--- src/rtl/ps2_kbd_tx_pkg.sv ---
// ps2_kbd_tx_pkg: shared FSM states, PS/2 frame constants and frame-bit helpers
package ps2_kbd_tx_pkg;

    typedef enum logic [2:0] {IDLE, BIT_HI, BIT_LO, GAP, HOLD} state_t;

    localparam int         FRAME_BITS = 11;
    localparam logic       START_BIT  = 1'b0;
    localparam logic       STOP_BIT   = 1'b1;
    localparam int         PARITY_IDX = 9;
    localparam logic [3:0] LAST_IDX   = 4'(FRAME_BITS - 1);

    function automatic logic odd_parity(input logic [7:0] d);
        return ~^d;
    endfunction

    function automatic logic frame_bit(input logic [7:0] d, input logic [3:0] i);
        logic [FRAME_BITS-1:0] f;
        f                = '1;
        f[0]             = START_BIT;
        f[8:1]           = d;
        f[PARITY_IDX]    = odd_parity(d);
        f[FRAME_BITS-1]  = STOP_BIT;
        return f[i];
    endfunction

endpackage

--- src/rtl/ps2_kbd_tx_fifo.sv ---
// ps2_kbd_tx_fifo: synchronous byte FIFO holding queued scancodes
module ps2_kbd_tx_fifo #(
    parameter int DEPTH = 4
) (
    input  logic                       clk,
    input  logic                       rst,
    input  logic                       push,
    input  logic [7:0]                 wr_data,
    input  logic                       pop,
    output logic [7:0]                 rd_data,
    output logic [$clog2(DEPTH+1)-1:0] count,
    output logic                       full,
    output logic                       empty
);
    localparam int AW = $clog2(DEPTH);
    localparam int CW = $clog2(DEPTH + 1);
    localparam logic [CW-1:0] FULL_CNT = CW'(DEPTH);

    logic [7:0]    mem [DEPTH];
    logic [AW-1:0] wr_ptr;
    logic [AW-1:0] rd_ptr;
    logic          do_push;
    logic          do_pop;

    assign full    = count == FULL_CNT;
    assign empty   = count == '0;
    assign rd_data = mem[rd_ptr];
    assign do_push = push & ~full;
    assign do_pop  = pop & ~empty;

    // pointer, storage and occupancy update; push blocked while full even if popping
    always_ff @(posedge clk) begin
        if (!rst) begin
            wr_ptr <= '0;
            rd_ptr <= '0;
            count  <= '0;
        end else begin
            if (do_push) begin
                mem[wr_ptr] <= wr_data;
                wr_ptr      <= wr_ptr + 1'b1;
            end
            if (do_pop)
                rd_ptr <= rd_ptr + 1'b1;
            count <= count + CW'(do_push) - CW'(do_pop);
        end
    end

endmodule

--- src/rtl/ps2_kbd_tx.sv ---
// ps2_kbd_tx: device-side PS/2 keyboard transmitter with byte FIFO
module ps2_kbd_tx
    import ps2_kbd_tx_pkg::*;
#(
    parameter int CLK_DIV    = 1667,
    parameter int GAP_CYCLES = 3334,
    parameter int FIFO_DEPTH = 4
) (
    input  logic                            clk,
    input  logic                            rst,
    input  logic [7:0]                      in_data,
    input  logic                            in_valid,
    output logic                            in_ready,
    input  logic                            inhibit,
    output logic                            ps2_clk,
    output logic                            ps2_data,
    output logic                            busy,
    output logic                            frame_done,
    output logic [$clog2(FIFO_DEPTH+1)-1:0] fifo_count
);
    localparam int CMAX = (CLK_DIV > GAP_CYCLES) ? CLK_DIV : GAP_CYCLES;
    localparam int CW   = $clog2(CMAX);
    localparam logic [CW-1:0] DIV_LAST = CW'(CLK_DIV - 1);
    localparam logic [CW-1:0] DONE_AT  = CW'(CLK_DIV - 2);
    localparam logic [CW-1:0] GAP_LAST = CW'(GAP_CYCLES - 1);

    state_t        state;
    logic [3:0]    idx;
    logic [CW-1:0] cnt;
    logic [7:0]    head;
    logic          fifo_full;
    logic          fifo_empty;
    logic          pop;
    logic          abort;

    assign in_ready = ~fifo_full;
    assign busy     = state != IDLE;
    assign pop      = (state == BIT_LO) && (idx == LAST_IDX) && (cnt == DIV_LAST);
    assign abort    = inhibit && (state == BIT_HI || state == BIT_LO) && (idx != LAST_IDX);

    ps2_kbd_tx_fifo #(.DEPTH(FIFO_DEPTH)) u_fifo (
        .clk     (clk),
        .rst     (rst),
        .push    (in_valid),
        .wr_data (in_data),
        .pop     (pop),
        .rd_data (head),
        .count   (fifo_count),
        .full    (fifo_full),
        .empty   (fifo_empty)
    );

    // frame sequencer: divider, bit index and registered line drivers
    always_ff @(posedge clk) begin
        if (!rst) begin
            state      <= IDLE;
            idx        <= '0;
            cnt        <= '0;
            ps2_clk    <= 1'b1;
            ps2_data   <= 1'b1;
            frame_done <= 1'b0;
        end else begin
            frame_done <= (state == BIT_LO) && (idx == LAST_IDX) && (cnt == DONE_AT);
            if (abort) begin
                state    <= HOLD;
                cnt      <= '0;
                ps2_clk  <= 1'b1;
                ps2_data <= 1'b1;
            end else begin
                case (state)
                    IDLE: if (!fifo_empty && !inhibit) begin
                        state    <= BIT_HI;
                        idx      <= '0;
                        cnt      <= '0;
                        ps2_data <= frame_bit(head, 4'd0);
                    end
                    BIT_HI: if (cnt == DIV_LAST) begin
                        state   <= BIT_LO;
                        cnt     <= '0;
                        ps2_clk <= 1'b0;
                    end else cnt <= cnt + 1'b1;
                    BIT_LO: if (cnt == DIV_LAST) begin
                        cnt     <= '0;
                        ps2_clk <= 1'b1;
                        if (idx == LAST_IDX) begin
                            state    <= GAP;
                            ps2_data <= 1'b1;
                        end else begin
                            state    <= BIT_HI;
                            idx      <= idx + 1'b1;
                            ps2_data <= frame_bit(head, idx + 1'b1);
                        end
                    end else cnt <= cnt + 1'b1;
                    GAP: if (cnt == GAP_LAST) begin
                        state <= IDLE;
                        cnt   <= '0;
                    end else cnt <= cnt + 1'b1;
                    HOLD: if (!inhibit) begin
                        state <= GAP;
                        cnt   <= '0;
                    end
                    default: begin
                        state    <= IDLE;
                        cnt      <= '0;
                        ps2_clk  <= 1'b1;
                        ps2_data <= 1'b1;
                    end
                endcase
            end
        end
    end

endmodule

--- config.mk ---
export PLATFORM = ihp-sg13g2
export DESIGN_NAME = ps2_kbd_tx
export DESIGN_NICKNAME = d
export VERILOG_FILES = /design/src/rtl/ps2_kbd_tx_pkg.sv /design/src/rtl/ps2_kbd_tx_fifo.sv /design/src/rtl/ps2_kbd_tx.sv
export SDC_FILE = /design/constraint.sdc
export NUM_CORES = 1
export LEC_CHECK = 0
export BUFFER_PORTS_ARGS = -buffer_cell sg13g2_buf_2
export CAP_MARGIN = 0
export CORE_MARGIN = 35
export CORE_UTILIZATION = 35
export DETAILED_ROUTE_END_ITERATION = 6
export GPL_TIMING_DRIVEN = 0
export PLACE_DENSITY_LB_ADDON = 0.3
export SLEW_MARGIN = 0
export SYNTH_ARGS = -nofsm -noshare
export SYNTH_HDL_FRONTEND = slang
export SYNTH_SLANG_ARGS = --single-unit
export TNS_END_PERCENT = 20
--- constraint.sdc ---
create_clock -name clk -period 4.19 [get_ports clk]
set_clock_uncertainty 0.15 [all_clocks]
set_input_delay 1.257 -clock clk [delete_from_list [all_inputs] [get_ports clk]]
set_output_delay 1.257 -clock clk [all_outputs]
set_load 0.03 [all_outputs]
==> impl_metrics.ini <==
[timing]
min_period_ns = 2.540
relSlewSlack_pct = 81.29
drv_fanout = 1
fin_ws_ns = 1.650
max_freq_mhz = 393.6
hold_viol_final = 0
setup_viol = 0
rsz0062_at_grt = no
slew_viol_final = 0
tns_ns = 0
worstMarginPinSlew_ns = 0.4692
finalCritPeriodShare_pct = 60.63

[floorplanning]
chipWidth_um = 205.0
rows = 34
start_util_pct = 36.80
die_area_um2 = 42030
ios = 20
taps = 0
core_um2 = 17330
die_h_um = 205.0

[clocking]
ctsHoldBuffers = 0
cts_tree = done
htreeDepth = 4
cts_resized = 0
worstSkewPairLatency_ns = 0.33
cts_sinks = 63
root_buffer = buf_4
ctsLongestPathBuffers = 2
clk_pin_slew_worst_paths_ns = 0.03
cts_buffers = 17
postCtsSetupRepairBufs = 0

[synth]
synth_cell_types = 37
avgSynthCellArea_um2 = 19.16
synthCells = 333
ys_seq_area_share_pct = 48.38
synth_top_area_cell = dfrbpq_1
synth-seq-cells = 63
syn-cell-area_um2 = 6379
synth_top_area_share_pct = 48.38
synth-main-ff-cell = dfrbpq_1
synth_most_common_cell = dfrbpq_1
synth.area.top_cells = dfrbpq_1 48%, mux2_1 10%, mux4_1 4.8%
yosys_warnings = 1
synthTopCellsByCount = 63 x dfrbpq_1, 36 x mux2_1, 33 x nor2_1

[global_route]
grt_pass1_wl_um = 16650
grt_max_degree = 17
grt_pass1_vias = 2690
overflow = 0
grt_usage_pct = 3.441
antenna_found_initial = 0

[power_and_ir_drop]
p_total_uw = 1782
leakagePower_uw = 0.6506
vdd.ir_drop.worst_v = 0.002117
p_per_area_nw_per_um2 = 239.2

[drt]
wire_per_inst_um = 23.60
dr.pass1.iters = 4
avgViaCountPerCell = 5.795
drtIter0Drc = 116
route.detailed.drc = 0
ant_nets = 0
wl_um = 10360
vias = 2544

[setup_path]
crit_fanout = 8
cp.arrival_ns = 1.13
crit_path_end_kind = primary output
cp.required_ns = 2.78
path_class = reg2out
start_kind = flip-flop

[status]
violations = fanout limit
run_status = finished, violations left

[final_layout]
drive_gt1_share_pct = 12.30
antenna_cells = 0
syn_to_final_growth_pct = 16.78
stdcell_count = 439
design_area_um2 = 7450
nets = 452

[run]
cap_viol_max_count = 0

[hold_path]
min_path_type = reg2reg

[placement]
placed_area_um2 = 7053
hpwlAfterDp_um = 7978
dp_cells = 421
io_buffers = 19
place_congestion = 0.4731
pre_cts_ws_ns = 1.496
-- final timing paths --
check / startpoint / endpoint / slack (ns) / cells after the start
worst min-delay path: u_fifo.mem[3][1]$_DFFE_PP_ / u_fifo.mem[3][1]$_DFFE_PP_ / 0.17 / 1
worst min register to register: u_fifo.mem[3][1]$_DFFE_PP_ / u_fifo.mem[3][1]$_DFFE_PP_ / 0.17 / 1
worst max register to register: state[2]$_SDFFE_PN0P_ / cnt[11]$_SDFFE_PP0P_ / 2.32 / 9
worst max-delay path: state[2]$_SDFFE_PN0P_ / busy / 1.65 / 5
-- where the power goes --
group / internal (uW) / switching, uW
Clock: 288 / 168
Sequential: 953 / 56.5
Combinational: 181 / 135
-- layer usage --
layer / track usage [%] / routed length [um]
Metal3: 5.719 / 4693
Metal2: 8.296 / 5504
Metal5: 0 / 0
Metal4: 0 / 161
-- kinds of logic (layout without fill, tap and decap cells) --
kind of cell / after synthesis / count (layout) / synth area share [%]
AND/OR/NAND/NOR: 126 / 126 / 18.57
flip-flops: 63 / 63 / 48.38
multiplexers: 44 / 44 / 15.02
AO/OA/AOI/OAI: 40 / 40 / 6.055
XOR/XNOR: 38 / 38 / 8.646
buffers and inverters: 21 / 65 / 3.214
other: 1 / 63 / 0.1138
-- stage by stage --
| step | util [%] | hold slack, ns |
|---|---|---|
| floorplan | - | 0.1487 |
| global route | 42.98 | 0.1734 |
| CTS | 42.98 | 0.1710 |
| detailed placement | 40.68 | 0.1614 |
| global placement | 40.39 | 0.1588 |
| finish | 42.98 | 0.1658 |
-- cell type report --
type / instances / area, um^2
plain buffers: 11 / 148.8
clock buffers: 17 / 391.9
clock inverters: 1 / 5.443
fillers: 1056 / 9885
inverters: 10 / 56.25
multi-input cells: 248 / 3081
flip-flops and latches: 63 / 3086
tie cells: 63 / 457.2
repair buffers: 26 / 223.2
-- cells in the final DEF (no fill, tap or decap), drive strengths merged --
master / instances
mux2: 36
nor2: 34
a21o: 4
nor2b: 8
o21ai: 18
nand3b: 4
a22oi: 5
nand4: 7
and2: 6
dfrbpq: 63
mux4: 8
nor3: 13
buf: 54
inv: 11
or2: 1
nor4: 6
nand3: 8
and4: 1
xnor2: 21
or3: 2
a21oi: 13
nand2b: 11
or4: 1
and3: 3
xor2: 17
tiehi: 63
nand2: 21
-- sequential cells by signal (all words and copies together), names as in the netlist, named ones only --
signal and count:
cnt 12, frame_done 1, idx 4, ps2_clk 1, ps2_data 1, state 3
u_fifo.count 3, u_fifo.mem 32, u_fifo.rd_ptr 2, u_fifo.wr_ptr 2
-- critical path, stage by stage, from the launching register on --
cell,delay [ns]
dfrbpq_1,0.21
buf_16,0.09
buf_1,0.16
inv_1,0.16
nand2_1,0.06
buf_2,0.12
(Power assumes the default switching activity.)
